### src/rtl/mem_access_ctrl_pkg.sv
// Shared LC-3 memory-access definitions: op encodings, sequencer states and
// condition-code helpers, also reused by the register-file CC logic.
package lc3_mem_pkg;

    localparam int LC3_ADDR_W = 16;
    localparam int LC3_DATA_W = 16;

    localparam logic [1:0] OP_LOAD      = 2'b00;
    localparam logic [1:0] OP_STORE     = 2'b01;
    localparam logic [1:0] OP_LOAD_IND  = 2'b10;
    localparam logic [1:0] OP_STORE_IND = 2'b11;

    typedef enum logic [1:0] {
        ST_IDLE   = 2'b00,
        ST_PTR    = 2'b01,
        ST_ACCESS = 2'b10,
        ST_DONE   = 2'b11
    } state_t;

    localparam logic [2:0] NZP_N = 3'b100;
    localparam logic [2:0] NZP_Z = 3'b010;
    localparam logic [2:0] NZP_P = 3'b001;

    function automatic logic [2:0] calc_nzp(input logic [LC3_DATA_W-1:0] word);
        if (word[LC3_DATA_W-1]) return NZP_N;
        if (word == '0)         return NZP_Z;
        return NZP_P;
    endfunction

endpackage

### src/rtl/mem_access_ctrl_if.sv
// Execute-side request/response and data-memory port of the load/store sequencer.
// Handshake: start is taken only while busy=0; each accepted request ends with
// exactly one done pulse (unless reset aborts it); no requests are queued.
interface mem_access_ctrl_if #(
    parameter int ADDR_W = 16,
    parameter int DATA_W = 16
);
    logic              start;
    logic [1:0]        op;
    logic [ADDR_W-1:0] ea;
    logic [DATA_W-1:0] st_data;
    logic              busy;
    logic              done;
    logic [DATA_W-1:0] load_data;
    logic [2:0]        nzp;
    logic              mem_read;
    logic              mem_write;
    logic [ADDR_W-1:0] addr;
    logic [DATA_W-1:0] write_data;
    logic [DATA_W-1:0] read_data;

    modport slave (
        input  start, op, ea, st_data, read_data,
        output busy, done, load_data, nzp, mem_read, mem_write, addr, write_data
    );

    modport master (
        output start, op, ea, st_data, read_data,
        input  busy, done, load_data, nzp, mem_read, mem_write, addr, write_data
    );
endinterface

### src/rtl/mem_access_ctrl.sv
// LC-3 load/store sequencer: direct ops take one memory access, LDI/STI first
// fetch the pointer word and then access the address it holds.
module mem_access_ctrl
    import lc3_mem_pkg::*;
#(
    parameter int ADDR_W = LC3_ADDR_W,
    parameter int DATA_W = LC3_DATA_W
) (
    input  logic               clk,
    input  logic               rst_n,
    mem_access_ctrl_if.slave   bus,
    output state_t             state_dbg_o
);

    state_t            state_q,     state_d;
    logic [1:0]        op_q,        op_d;
    logic [ADDR_W-1:0] ea_q,        ea_d;
    logic [ADDR_W-1:0] addr_q,      addr_d;
    logic [DATA_W-1:0] st_q,        st_d;
    logic [DATA_W-1:0] load_data_q, load_data_d;
    logic [2:0]        nzp_q,       nzp_d;

    always_ff @(posedge clk or negedge rst_n) begin
        if (!rst_n) begin
            state_q     <= ST_IDLE;
            op_q        <= '0;
            ea_q        <= '0;
            addr_q      <= '0;
            st_q        <= '0;
            load_data_q <= '0;
            nzp_q       <= NZP_Z;
        end else begin
            state_q     <= state_d;
            op_q        <= op_d;
            ea_q        <= ea_d;
            addr_q      <= addr_d;
            st_q        <= st_d;
            load_data_q <= load_data_d;
            nzp_q       <= nzp_d;
        end
    end

    // Memory-side outputs are decoded from registered state only, so a
    // reset drops mem_write before the pending edge can commit it.
    always_comb begin
        state_d        = state_q;
        op_d           = op_q;
        ea_d           = ea_q;
        addr_d         = addr_q;
        st_d           = st_q;
        load_data_d    = load_data_q;
        nzp_d          = nzp_q;
        bus.mem_read   = 1'b0;
        bus.mem_write  = 1'b0;
        bus.addr       = '0;
        bus.write_data = '0;
        bus.done       = 1'b0;

        case (state_q)
            ST_IDLE: begin
                if (bus.start) begin
                    op_d    = bus.op;
                    ea_d    = bus.ea;
                    addr_d  = bus.ea;
                    st_d    = bus.st_data;
                    state_d = bus.op[1] ? ST_PTR : ST_ACCESS;
                end
            end
            ST_PTR: begin
                bus.mem_read = 1'b1;
                bus.addr     = ea_q;
                addr_d       = bus.read_data;
                state_d      = ST_ACCESS;
            end
            ST_ACCESS: begin
                bus.addr = addr_q;
                if (op_q[0]) begin
                    bus.mem_write  = 1'b1;
                    bus.write_data = st_q;
                end else begin
                    bus.mem_read = 1'b1;
                    load_data_d  = bus.read_data;
                    nzp_d        = calc_nzp(bus.read_data);
                end
                state_d = ST_DONE;
            end
            ST_DONE: begin
                bus.done = 1'b1;
                state_d  = ST_IDLE;
            end
            default: state_d = ST_IDLE;
        endcase
    end

    assign bus.busy      = (state_q != ST_IDLE);
    assign bus.load_data = load_data_q;
    assign bus.nzp       = nzp_q;
    assign state_dbg_o   = state_q;

endmodule

### src/flat_wrapper.sv
// flat-port wrapper written by rule: the top's interface ports become plain ports
module mem_access_ctrl_flat import lc3_mem_pkg::*;
#(
    parameter int ADDR_W = LC3_ADDR_W,
    parameter int DATA_W = LC3_DATA_W
)
  (clk, rst_n, state_dbg_o, bus_start, bus_op, bus_ea, bus_st_data, bus_read_data, bus_busy, bus_done, bus_load_data, bus_nzp, bus_mem_read, bus_mem_write, bus_addr, bus_write_data);
  mem_access_ctrl_if #(.ADDR_W(ADDR_W), .DATA_W(DATA_W)) bus_i ();
  input  logic clk;
  input  logic rst_n;
  output state_t state_dbg_o;
  input wire logic [$bits(bus_i.start)-1:0] bus_start;
  input wire logic [$bits(bus_i.op)-1:0] bus_op;
  input wire logic [$bits(bus_i.ea)-1:0] bus_ea;
  input wire logic [$bits(bus_i.st_data)-1:0] bus_st_data;
  input wire logic [$bits(bus_i.read_data)-1:0] bus_read_data;
  output wire logic [$bits(bus_i.busy)-1:0] bus_busy;
  output wire logic [$bits(bus_i.done)-1:0] bus_done;
  output wire logic [$bits(bus_i.load_data)-1:0] bus_load_data;
  output wire logic [$bits(bus_i.nzp)-1:0] bus_nzp;
  output wire logic [$bits(bus_i.mem_read)-1:0] bus_mem_read;
  output wire logic [$bits(bus_i.mem_write)-1:0] bus_mem_write;
  output wire logic [$bits(bus_i.addr)-1:0] bus_addr;
  output wire logic [$bits(bus_i.write_data)-1:0] bus_write_data;
  assign bus_i.start = bus_start;
  assign bus_i.op = bus_op;
  assign bus_i.ea = bus_ea;
  assign bus_i.st_data = bus_st_data;
  assign bus_i.read_data = bus_read_data;
  assign bus_busy = bus_i.busy;
  assign bus_done = bus_i.done;
  assign bus_load_data = bus_i.load_data;
  assign bus_nzp = bus_i.nzp;
  assign bus_mem_read = bus_i.mem_read;
  assign bus_mem_write = bus_i.mem_write;
  assign bus_addr = bus_i.addr;
  assign bus_write_data = bus_i.write_data;
  mem_access_ctrl #(.ADDR_W(ADDR_W), .DATA_W(DATA_W)) u_core (.clk(clk), .rst_n(rst_n), .bus(bus_i), .state_dbg_o(state_dbg_o));
endmodule
### config.mk
export PLATFORM = ihp-sg13g2
export DESIGN_NAME = mem_access_ctrl_flat
export DESIGN_NICKNAME = d
export VERILOG_FILES = /design/src/rtl/mem_access_ctrl_pkg.sv /design/src/rtl/mem_access_ctrl_if.sv /design/src/rtl/mem_access_ctrl.sv /design/src/flat_wrapper.sv
export SDC_FILE = /design/constraint.sdc
export NUM_CORES = 1
export LEC_CHECK = 0
export BUFFER_PORTS_ARGS = -buffer_cell sg13g2_buf_2
export CORE_ASPECT_RATIO = 1.1
export CORE_MARGIN = 20
export CORE_UTILIZATION = 47
export DETAILED_ROUTE_END_ITERATION = 7
export GPL_TIMING_DRIVEN = 0
export PLACE_DENSITY = 0.86
export SYNTH_ARGS = -nofsm -noshare
export SYNTH_HDL_FRONTEND = slang
export SYNTH_SLANG_ARGS = --single-unit
### constraint.sdc
create_clock -name clk -period 0.93 [get_ports clk]
set_input_delay 0.093 -clock clk [delete_from_list [all_inputs] [get_ports clk]]
set_output_delay 0.093 -clock clk [all_outputs]
set_load 0.01 [all_outputs]
== Yosys cells after proc, flatten, opt, wreduce, memory -nomap -nowiden ==
Index checks and enable logic that the tools add are counted.
Storage, ports and cells
  register bits after elaboration: 70
  bits of input ports: 53
  output and inout bits: 57
  logic and storage cells: 43
Operators by class
  equal/unequal tests: 4
  mux-type cells: 24
  bitwise gates (word level): 1
  reductions and logical operators: 7
Operators by type and width (count)
  $pmux W16 S2: 2
  $mux W16: 3
  $logic_not A16 Y1: 1
  $mux W3: 4
  $mux W1: 11
  $pmux W2 S4: 1
  $reduce_and A2 Y1: 3
  $eq A2 B2 Y1 const B: 2
  $mux W2: 2
  $reduce_bool A2 Y1: 2
  $eq A2 B1 Y1 const B: 1
  $logic_not A2 Y1: 1
  $ne A2 B2 Y1 const B: 1
  $pmux W1 S2: 1
  $not A1 Y1: 1

== Depth between registers and ports, before layout ==
Gate-level depths: netlist of the first run.
  depth in word-level cells: 8
  mapped depth: 6
  depth with buffers taken out: 3

== Least setup slack after synthesis of the first run ==
No wires, ideal clock.
  path kind: register to register
  start: register u_core.state_q[1] (netlist: u_core.state_dbg_o[1])
  end: register u_core.load_data_q[15] (netlist: u_core.bus.load_data[15])
  setup time: 0.122 ns
  data arrival time: 0.885 ns
  data required time: 0.808 ns
  path slack: -0.077 ns
  cell stages (with the launch flop): 7
  path buffers: 3
  period minus slack after synthesis: 1.007 ns
  cells stage by stage: dfrbpq_1 -> nor2b_2 -> buf_8 -> and2_2 -> buf_8 -> buf_16 -> mux2_1
Between the ends
  longest elaborated chain between the ends: 2
RTL lines
  from (decl): RTL line mem_access_ctrl.sv:15  | state_t state_q, state_d;
  from (signal assigned): RTL line mem_access_ctrl.sv:33  | state_q <= state_d;
  $eq A2 B2 Y1
  $reduce_and A2 Y1 (no source line)
  to (signal assigned): RTL line mem_access_ctrl.sv:38  | load_data_q <= load_data_d;
  to (decl): RTL line mem_access_ctrl.sv:20  | logic [DATA_W-1:0] load_data_q, load_data_d;
No other way between the ends.
A chain may end at the register's enable or synchronous reset.

== Final worst setup path of the first run ==
  start: register u_core.state_q[1] (netlist: u_core.state_dbg_o[1])
  end: output bus_mem_read
Between the ends
  longest elaborated chain between the ends: 2
  elaborated cells between the ends (all ways): 3
  those cells by class: eq/ne (2); mux (1)
RTL lines
  $eq A2 B2 Y1 or $eq A2 B1 Y1 (tied branches)
  $pmux W1 S2 (*): RTL line mem_access_ctrl.sv:59  | case (state_q)
  to (decl): RTL line flat_wrapper.sv:21  | output wire logic [$bits(bus_i.mem_read)-1:0] bus_mem_read;
Mark *: on every way between the ends. The rest lies on a longest branch, timed or not.

==> flow_summary_export.csv, run 1 <==
group,metric,value,unit
run_status,outcome,"finished with violations",
run_status,violations,"max-fanout violations, negative setup slack",
power_and_ir_drop,p_leak,0.288,uW
logic_synthesis,synth_area,5760,um^2
hold_path,hold_depth,3,
setup_path,worst_ep_arrival_time,1.30,ns
job,drv_cap,0,
clock_tree,clk_pin_slew_worst_paths,0.03,ns
cells_and_area,final_area,9180,um^2
sta,fanout_violations,1,
die,initial_core_util,48.4,%
power_and_ir_drop,cellPowerDensity,1640,nW/um^2
sta,skew,0.00397,ns
routing,ant_nets,0,
logic_synthesis,syn-num-nets,294,
sta,tightest_slew,0.261,ns
logic_synthesis,yosysSeqAreaShare,58.6,%
die,n_tap_cell,0,
logic_synthesis,syn_area_per_cell,23.9,um^2
sta,hold_slack,0.0528,ns
hold_path,hold_path.class,"input pin to flop",
routing,dr_wl_metal3,6340,um
die,die_area,22700,um^2
placed_design,placed_cell_area,6920,um^2
cells_and_area,syn_to_final_growth,59.2,%
global_routing,grt_pass1_vias,3005,
die,core-area,11900,um^2
die,io_pins,110,
routing,via_per_inst,5.77,
routing,vias,2775,
sta,min_period_over_period,150,%
routing,metal2Wirelength,9270,um
sta,worst_slack,-0.461,ns
power_and_ir_drop,finalPower,15000,uW
cells_and_area,layout_common_cells,"buf_2 (115), mux2_1 (82), dfrbpq_1 (67)",
setup_path,worstPathMaxFanout,8,
sta,finalSetupViolations,96,
sta,period_needed,1.39,ns
sta,maxSlewViolCount,0,
placed_design,place_ws,-0.661,ns
placed_design,hpwl,10300,um
setup_path,rr_worst_depth,10,
routing,drt_iter0_markers,136,
global_routing,top_usage_layer,"Metal2",
cells_and_area,finalNetCount,525,
cells_and_area,nFillCells,419,
cells_and_area,n_antenna_cell,0,
placed_design,port-buffer-count,109,
global_routing,antenna_found_initial,0,
die,die_h,156,um
global_routing,gr-usage-metal3,13.6,%
setup_path,cp_cell_sequence,"nor2b_2 -> buf_1 -> and2_2 -> buf_16 -> buf_16 -> buf_16 -> or2_1 -> buf_2",
clock_tree,cts_tree,"built",
global_routing,metal4_usage,0,%
clock_tree,cts_sinks,69,
global_routing,grt_start_max_net_pins,17,
logic_synthesis,syn_inst,241,
power_and_ir_drop,peakVddDrop,13.3,mV
logic_synthesis,yosysWarnings,1,
clock_tree,h-tree-depth,4,
clock_tree,cts_inserted_buffers,17,
routing,dr_wl_metal4,341,um
clock_tree,max-clock-path-buffers,2,
sta,finalHoldViolCount,0,
sta,fin_tns_setup,-24.89,ns
cells_and_area,final_common_cell,"buf_2",
sta,clock.fmax,719,MHz
routing,wl_per_cell,33.2,um
global_routing,grt_pass1_wl,23600,um
setup_path,crit_type,"flop to output port",
cells_and_area,drive_gt1_share,36.2,%
setup_path,worstPathRequired,0.84,ns
logic_synthesis,yosysUniqueCellTypes,22,
setup_path,start_kind,"flop",
routing,dr.pass1.iters,4,
sta,slew-limit-headroom,89.6,%
setup_path,worstSetupEndpointType,"output port",
sta,rsz0062_at_grt,"yes",
die,row_count,30,
clock_tree,cts_root_buffer,"buf_4",
global_routing,grt_usage,9.69,%
clock_tree,clk_latency,0.33,ns
setup_path,crit_top_cell,"buf_16",
placed_design,gp_congestion,0.560,
routing,routed_wl,16000,um
global_routing,globalRoute.totalOverflow,0,
setup_path,slowest_delay,0.21,ns
die,die_w,146,um
setup_path,cp_slowest_cell,"dfrbpq_2",
global_routing,grt_use_metal2,27.0,%
logic_synthesis,ys_ff_latch,69,
routing,route.detailed.drc,0,
-- where the power goes --
group | internal [uW] | switching, uW | total, uW
Sequential | 6060 | 560 | 6620
Clock | 1330 | 853 | 2180
Combinational | 3980 | 2260 | 6230
-- cell usage after synthesis, drive strengths merged --
library cell / count / area (um^2)
nor2b: 2 / 21.8
buf: 16 / 250
nand2: 1 / 10.9
nor4: 5 / 54.4
mux2: 82 / 1490
a21oi: 3 / 27.2
or2: 1 / 9.07
a22oi: 16 / 174
o21ai: 1 / 9.07
nand4: 1 / 10.9
inv: 21 / 114
nand2b: 1 / 9.07
and2: 19 / 174
dfrbpq: 69 / 3380
a21o: 1 / 12.7
nor2: 2 / 18.1
-- metrics by stage --
stage          cells  utilization, %
6_report         481            77.0
5_1_grt          481            77.0
4_1_cts          469            75.0
3_5_place_dp     373            58.1
3_3_place_gp     350            56.7
2_1_floorplan    241               -
-- cell families (layout without fill, tap and decap cells) --
group	Yosys count	count (layout)	synth area share, %
AOI/OAI and AO/OA	21	21	3.86
DFF	69	69	58.6
buffers and inverters	37	277	6.33
muxes	82	82	25.8
and+or+nand+nor	32	32	5.35
-- worst paths after layout --
| check | slack (ns) | end | from |
|---|---|---|---|
| worst max-delay path | -0.46 | bus_mem_read | u_core.state_dbg_o[1]$_DFFE_PN0P_ |
| worst min-delay path | 0.05 | u_core.bus.nzp[0]$_DFFE_PN0P_ | bus_read_data[15] |
| worst max register to register | -0.29 | u_core.addr_q[13]$_DFFE_PN0P_ | u_core.state_dbg_o[1]$_DFFE_PN0P_ |
| worst min register to register | 0.32 | u_core.bus.load_data[6]$_DFFE_PN0P_ | u_core.bus.load_data[6]$_DFFE_PN0P_ |
| max in group asynchronous | 0.21 | u_core.addr_q[5]$_DFFE_PN0P_ | rst_n |
| min in group asynchronous | 0.11 | u_core.ea_q[4]$_DFFE_PN0P_ | rst_n |
-- what timing repair did --
action,4_1_cts,5_1_grt
gates cloned,0,0
endpoints found under the setup margin,87,104
gates resized for setup,68,22
pin swaps,14,8
hold buffers,52,0
setup buffers,18,16
endpoints found under the hold margin,51,0
-- cell type report --
class / count / area, um^2 / area share (%)
Timing Repair Buffer: 216 / 2900 / 31.6
Sequential cell: 69 / 3380 / 36.9
Multi-Input combinational cell: 135 / 2040 / 22.2
Buffer: 12 / 294 / 3.20
Inverter: 21 / 114 / 1.25
Clock inverter: 11 / 59.9 / 0.653
Clock buffer: 17 / 392 / 4.27
-- critical path: cells and delay by family (launching register included) --
kind | cells | cell delay, ns
AND/OR/NAND/NOR | 3 | 0.37
buffers and inverters | 5 | 0.38
flip-flops | 1 | 0.21
-- per-layer routing --
| metal | part of all wire, % | vias to the layer above |
|---|---|---|
| Metal1 | - | 1370 |
| Metal2 | 58 | 1336 |
| Metal3 | 40 | 69 |
| Metal4 | 2.1 | 0 |
| Metal5 | 0 | - |
-- registers in the layout, summed over array words and instances (netlist names) --
| signal | flops |
|---|---|
| u_core.state_dbg_o | 2 |
| u_core.bus.nzp | 2 |
| u_core.st_q | 16 |
| u_core.op_q | 1 |
| u_core.bus.load_data | 16 |
| u_core.addr_q | 16 |
| u_core.ea_q | 16 |
Note: power is estimated with default switching activity, not from simulation.
==> inputs of run 2 (changes only) <==
Settings changed: CORE_ASPECT_RATIO 1.1 to 1.25.
==> run 2 against run 1 <==
  * The run still ends with max-fanout violations, negative setup slack unresolved
  * Clock skew grew 0.0030 ns
  * Via count grew 16%
  * Cell count grew 5.2%
  * Die area grew 0.20%
  * Global-route usage grew 0.42 points
  * Sequential share of layout area shrank 2.7 points
  * First-iteration DRC count grew 77%
  * Setup slack lost 0.045 ns
  * Power grew 10%
  * Non-clock buffer count grew 25
  * Flip-flop and latch count is the same
  * Utilization grew 5.8 points
  * Largest power group is now combinational logic
==> flow_summary_export.csv, run 2 (synthesis gave the netlist of run 1 again) <==
group,metric,value,unit
sta,slew-limit-headroom,89.1,%
setup_path,r2r-start,"u_core.state_dbg_o[1]$_DFFE_PN0P_",
die,row_count,32,
sta,finalSetupViolations,104,
routing,dr_wl_metal4,1270,um
clock_tree,clk_pin_slew_worst_paths,0.03,ns
routing,dr_wl_metal3,7570,um
setup_path,worstPathMaxFanout,3,
routing,route.detailed.drc,0,
sta,tightest_slew,0.274,ns
job,drv_cap,0,
placed_design,hpwl,10200,um
placed_design,port-buffer-count,109,
die,die_w,139,um
cells_and_area,nFillCells,329,
placed_design,place_ws,-0.649,ns
routing,wl_per_cell,38.2,um
die,die_h,164,um
sta,min_period_over_period,154,%
setup_path,crit_type,"flop to flop",
die,n_tap_cell,0,
global_routing,grt_pass1_wl,24300,um
run_status,outcome,"finished with violations",
sta,clock.fmax,696,MHz
power_and_ir_drop,finalPower,16600,uW
sta,hold_slack,0.0641,ns
global_routing,antenna_found_initial,0,
routing,routed_wl,19300,um
setup_path,worstSetupEndpointType,"flop",
die,initial_core_util,48.2,%
routing,drt_iter0_markers,241,
die,core-area,12000,um^2
global_routing,grt_start_max_net_pins,17,
clock_tree,cts_tree,"built",
clock_tree,h-tree-depth,4,
die,die_area,22800,um^2
cells_and_area,layout_common_cells,"buf_2 (113), mux2_1 (82), dfrbpq_1 (67)",
clock_tree,cts_inserted_buffers,17,
power_and_ir_drop,peakVddDrop,15.7,mV
routing,ant_nets,0,
global_routing,grt_usage,10.1,%
hold_path,hold_path.class,"input pin to flop",
setup_path,start_kind,"flop",
sta,maxSlewViolCount,0,
sta,rsz0062_at_grt,"yes",
routing,vias,3208,
run_status,violations,"max-fanout violations, negative setup slack",
sta,fanout_violations,1,
routing,metal2Wirelength,10500,um
power_and_ir_drop,cellPowerDensity,1670,nW/um^2
cells_and_area,final_common_cell,"buf_2",
cells_and_area,finalNetCount,550,
clock_tree,cts_sinks,69,
routing,dr.pass1.iters,4,
cells_and_area,syn_to_final_growth,71.8,%
setup_path,worstPathRequired,1.15,ns
die,io_pins,110,
sta,worst_slack,-0.506,ns
global_routing,globalRoute.totalOverflow,0,
clock_tree,max-clock-path-buffers,2,
sta,period_needed,1.44,ns
clock_tree,cts_root_buffer,"buf_4",
power_and_ir_drop,p_leak,0.271,uW
global_routing,grt_pass1_vias,3013,
setup_path,cp-startpoint,"u_core.state_dbg_o[1]$_DFFE_PN0P_",
hold_path,worstHoldStart,"bus_read_data[2]",
sta,finalHoldViolCount,0,
clock_tree,clk_latency,0.34,ns
sta,skew,0.00693,ns
routing,via_per_inst,6.34,
placed_design,gp_congestion,0.563,
setup_path,worst_ep_arrival_time,1.66,ns
cells_and_area,drive_gt1_share,37.9,%
cells_and_area,n_antenna_cell,0,
## run 2: cell count changes in the layout (fill, tap and decap cells not counted), sizes merged
cell,delta
buf,+26
dlygate4sd3,-1
## run 2: layer usage
layer | vias up | global-route usage, % | part of all wire (%)
Metal5 | - | 0 | 0.088
Metal4 | 4 | 0.419 | 6.6
Metal1 | 1425 | - | -
Metal2 | 1619 | 28.2 | 54
Metal3 | 160 | 13.9 | 39
## run 2: area by class of cell
type / count / area [um^2] / share of cell area [%]
clock buffers: 17 / 392 / 3.96
inverters: 21 / 118 / 1.19
repair buffers: 242 / 3510 / 35.4
multi-input cells: 135 / 2050 / 20.7
flip-flops and latches: 69 / 3380 / 34.2
plain buffers: 11 / 386 / 3.90
clock inverters: 11 / 59.9 / 0.605
## run 2: power by group
group          internal, uW  switching, uW
Combinational          4880           2730
Clock                  1330            933
Sequential             6060            624
## run 2: critical path, stage by stage, from the launching register on
cell and delay, ns:
dfrbpq_2 0.20, nor2b_2 0.14, buf_2 0.11, buf_1 0.08
buf_1 0.08, buf_1 0.08, buf_1 0.08, buf_1 0.07
buf_1 0.06, buf_1 0.07, buf_1 0.07, buf_1 0.06
buf_1 0.08, a21oi_2 0.05, a21o_1 0.10
## run 2: path summary, 6_finish.rpt
kind / end / cells after the start / slack, ns
worst max register to register: u_core.bus.nzp[0]$_DFFE_PN0P_ / 14 / -0.51
worst min register to register: u_core.ea_q[4]$_DFFE_PN0P_ / 1 / 0.32
max in group asynchronous: u_core.bus.nzp[1]$_DFFE_PN1P_ / 4 / 0.16
worst min-delay path: u_core.addr_q[2]$_DFFE_PN0P_ / 3 / 0.06
worst max-delay path: u_core.bus.nzp[0]$_DFFE_PN0P_ / 14 / -0.51
min in group asynchronous: u_core.ea_q[3]$_DFFE_PN0P_ / 3 / 0.32
## run 2: per-stage QoR
stage          utilization [%]  cell area (um^2)  instances  setup TNS [ns]
2_1_floorplan                -              5770        241          -0.268
3_3_place_gp              56.5              6760        350          -19.54
3_5_place_dp              57.9              6930        374          -29.88
4_1_cts                   75.8              9060        471          -17.59
5_1_grt                   82.8              9900        506          -31.98
6_report                  82.8              9900        506          -26.11
## run 2: repair_timing
item / 4_1_cts / 5_1_grt
gates resized for setup: 83 / 63
setup buffers: 20 / 57
endpoints found under the setup margin: 88 / 105
cloned: 0 / 0
pin swaps: 19 / 14
hold buffers: 51 / 0
hold endpoints to repair: 51 / 0
==> inputs of run 3 (changes only) <==
Settings changed: ABC_AREA from default to 1.
Clock period 0.93 ns to 1.3 ns, I/O delays scaled along.
==> run 3 against run 2 <==
  * Largest cell class is now registers
  * Flip-flop and latch count is the same
  * Critical path type is now flop to output port
  * Global-route usage decreased by 0.67 points
  * The run ends with max-fanout violations unresolved
  * Register-to-register slack gained 0.57 ns
  * Setup slack better by 0.51 ns
  * Combinational power shrank 50%
  * Die area increased by 0.99%
  * Sequential share of layout area rose by 5.1 points
  * Critical endpoint is now bus_write_data[12]
  * Clock power decreased by 31%
  * Count of clock-buffer cells in the layout stayed put
==> flow_summary_export.csv, run 3 <==
group,metric,value,unit
routing,ant_nets,0,
logic_synthesis,syn_inst,341,
global_routing,globalRoute.totalOverflow,0,
clock_tree,h-tree-depth,4,
die,core-area,12000,um^2
logic_synthesis,syn_area_per_cell,17.1,um^2
logic_synthesis,synth_top_area_cell,"dfrbpq_1",
routing,vias,3207,
setup_path,worstSetupEndpointType,"output port",
clock_tree,cts_tree,"built",
setup_path,start_kind,"flop",
die,io_pins,110,
power_and_ir_drop,peakVddDrop,20.0,mV
die,die_h,165,um
power_and_ir_drop,p_leak,0.294,uW
clock_tree,max-clock-path-buffers,2,
cells_and_area,finalNetCount,607,
routing,metal2Wirelength,8820,um
setup_path,ff2ff_setup_slack,0.06,ns
clock_tree,cts_root_buffer,"buf_4",
setup_path,crit_type,"flop to output port",
routing,drt_iter0_markers,259,
logic_synthesis,yosysMostFrequentCell,"dfrbpq_1",
clock_tree,clk_pin_slew_worst_paths,0.03,ns
logic_synthesis,syn-num-nets,394,
logic_synthesis,yosysWarnings,1,
clock_tree,cts_sinks,69,
cells_and_area,layout_common_cells,"buf_2 (121), dfrbpq_1 (67), inv_1 (49), o21ai_1 (49), nand2_1 (49)",
hold_path,hold_depth,2,
global_routing,grt_start_max_net_pins,17,
global_routing,grt_usage,9.44,%
sta,slew-limit-headroom,90.3,%
cells_and_area,final_common_cell,"buf_2",
die,die_area,23000,um^2
run_status,outcome,"finished with violations",
routing,dr.pass1.iters,4,
setup_path,worstPathMaxFanout,8,
die,die_w,140,um
sta,maxSlewViolCount,0,
sta,min_period_over_period,99.4,%
logic_synthesis,synth_common_cells,"dfrbpq_1 (69), nand2_1 (60), o21ai_1 (49)",
routing,dr_wl_metal3,6480,um
routing,dr_wl_metal4,689,um
die,row_count,32,
hold_path,worstHoldStart,"bus_read_data[3]",
power_and_ir_drop,cell_internal_pwr,7210,uW
power_and_ir_drop,swShare,28.3,%
cells_and_area,nFillCells,526,
setup_path,worst_ep_arrival_time,1.16,ns
sta,rsz0062_at_grt,"yes",
power_and_ir_drop,p_comb_share,37.9,%
routing,wl_per_cell,28.4,um
sta,tightest_slew,0.244,ns
routing,route.detailed.drc,0,
sta,period_needed,1.29,ns
sta,fin_tns_setup,0,ns
cells_and_area,n_antenna_cell,0,
logic_synthesis,synth.top_cell.area_share,57.9,%
placed_design,port-buffer-count,109,
logic_synthesis,yosysUniqueCellTypes,15,
setup_path,r2r-end,"u_core.addr_q[4]$_DFFE_PN0P_",
die,n_tap_cell,0,
power_and_ir_drop,power_frac_seq,46.5,%
power_and_ir_drop,cellPowerDensity,1170,nW/um^2
cells_and_area,post-route-util,71.6,%
logic_synthesis,ys_ff_latch,69,
clock_tree,clk_latency,0.33,ns
power_and_ir_drop,power.switching,2850,uW
global_routing,grt_pass1_vias,3244,
cells_and_area,drive_gt1_share,32.1,%
global_routing,grt_pass1_wl,23400,um
power_and_ir_drop,clkPwrFrac,15.6,%
hold_path,min_to,"u_core.bus.load_data[3]$_DFFE_PN0P_",
routing,routed_wl,16000,um
logic_synthesis,yosys-top-cells-area,"dfrbpq_1 (58%), mux2_1 (9.6%), o21ai_1 (7.6%), nand2_1 (7.5%), nor2_1 (3.7%)",
sta,finalSetupViolations,0,
sta,fanout_violations,1,
setup_path,r2r-start,"u_core.state_dbg_o[1]$_DFFE_PN0P_",
hold_path,hold_path.class,"input pin to flop",
cells_and_area,syn_to_final_growth,47.4,%
job,drv_cap,0,
setup_path,rr_worst_depth,9,
placed_design,hpwl,11000,um
clock_tree,cts_inserted_buffers,17,
sta,finalHoldViolCount,0,
logic_synthesis,synth_ff_type,"dfrbpq_1",
placed_design,gp_congestion,0.574,
global_routing,antenna_found_initial,0,
run_status,violations,"max-fanout violations",
logic_synthesis,synth_area,5840,um^2
routing,via_per_inst,5.70,
logic_synthesis,yosysSeqAreaShare,57.9,%
sta,clock.fmax,774,MHz
setup_path,worstPathRequired,1.17,ns
die,initial_core_util,48.6,%
sta,skew,0.00544,ns
## run 3: changes by cell type after synthesis, sizes merged, moves of 2 or more
cell,delta
nand2,+59
mux2,-51
o21ai,+48
nor2,+33
inv,+20
and2,-19
a21oi,+17
a22oi,-16
nor2b,+14
nor4,-5
buf,+2
## run 3: cell families after synthesis
group	count (synthesis)	synth area share [%]
AO/OA/AOI/OAI	69	10.7
AND/OR/NAND/NOR	113	14.9
multiplexers	31	9.63
flip-flops	69	57.9
buffers and inverters	59	6.89
## run 3: repair_timing
item	CTS	global route
pin swaps	3	4
gates resized for setup	29	28
hold buffers	36	5
setup buffers	15	7
endpoints found under the setup margin	42	56
endpoints found under the hold margin	36	5
## run 3: area by class of cell
type,count,area (um^2),share of cell area (%)
flip-flops and latches,69,3380,39.3
repair buffers,195,2190,25.5
multi-input cells,213,2140,24.8
clock buffers,17,392,4.55
inverters,41,236,2.74
plain buffers,17,212,2.47
clock inverters,11,59.9,0.695
## run 3: power by group through the flow
stage / clock network, uW / logic [uW] / registers (uW)
CTS: 1570 / 3510 / 4630
floorplan: 0 / 1670 / 4630
detailed placement: 0 / 3010 / 4660
global route: 1670 / 4140 / 4730
finish: 1560 / 3810 / 4680
global placement: 0 / 2810 / 4620
## run 3: worst max-delay path by stage
stage / from / to / slack (ns) / cells past startpoint
after floorplan: u_core.state_dbg_o[1]$_DFFE_PN0P_ / bus_write_data[10] / 0.32 / 7
after global placement: rst_n / u_core.bus.load_data[4]$_DFFE_PN0P_ / 0.1 / 1
after detailed placement: u_core.state_dbg_o[1]$_DFFE_PN0P_ / u_core.bus.load_data[14]$_DFFE_PN0P_ / -0.13 / 7
after CTS: u_core.state_dbg_o[1]$_DFFE_PN0P_ / bus_addr[7] / -0.005 / 8
after global routing: u_core.state_dbg_o[1]$_DFFE_PN0P_ / bus_write_data[12] / -0.07 / 9
final: u_core.state_dbg_o[1]$_DFFE_PN0P_ / bus_write_data[12] / 0.008 / 9
## run 3: worst max-delay path: stages, from the launching register on
cell      delay [ns]
dfrbpq_2        0.20
inv_4           0.03
nor2_2          0.07
inv_2           0.05
nor2_2          0.09
inv_4           0.05
buf_8           0.08
buf_16          0.08
nor2b_2         0.07
buf_2           0.10
## run 3: through the flow
| step | instances | power, uW | worst slack (ns) | hold WS, ns | instance area, um^2 |
|---|---|---|---|---|---|
| floorplan | 341 | 6300 | 0.324 | 0.227 | 5840 |
| global placement | 450 | 7420 | 0.0985 | 0.277 | 6830 |
| detailed placement | 477 | 7670 | -0.130 | 0.282 | 7030 |
| CTS | 554 | 9710 | -0.00473 | 0.0000880 | 8380 |
| global route | 563 | 10500 | -0.0670 | -0.00516 | 8610 |
| finish | 563 | 10100 | 0.00789 | 0.0133 | 8610 |
## run 3: layer usage
metal | vias up | global-route usage (%) | part of all wire (%)
Metal5 | - | 0 | 0
Metal4 | 0 | 0.250 | 4.3
Metal2 | 1526 | 25.9 | 55
Metal3 | 99 | 13.4 | 41
Metal1 | 1582 | - | -
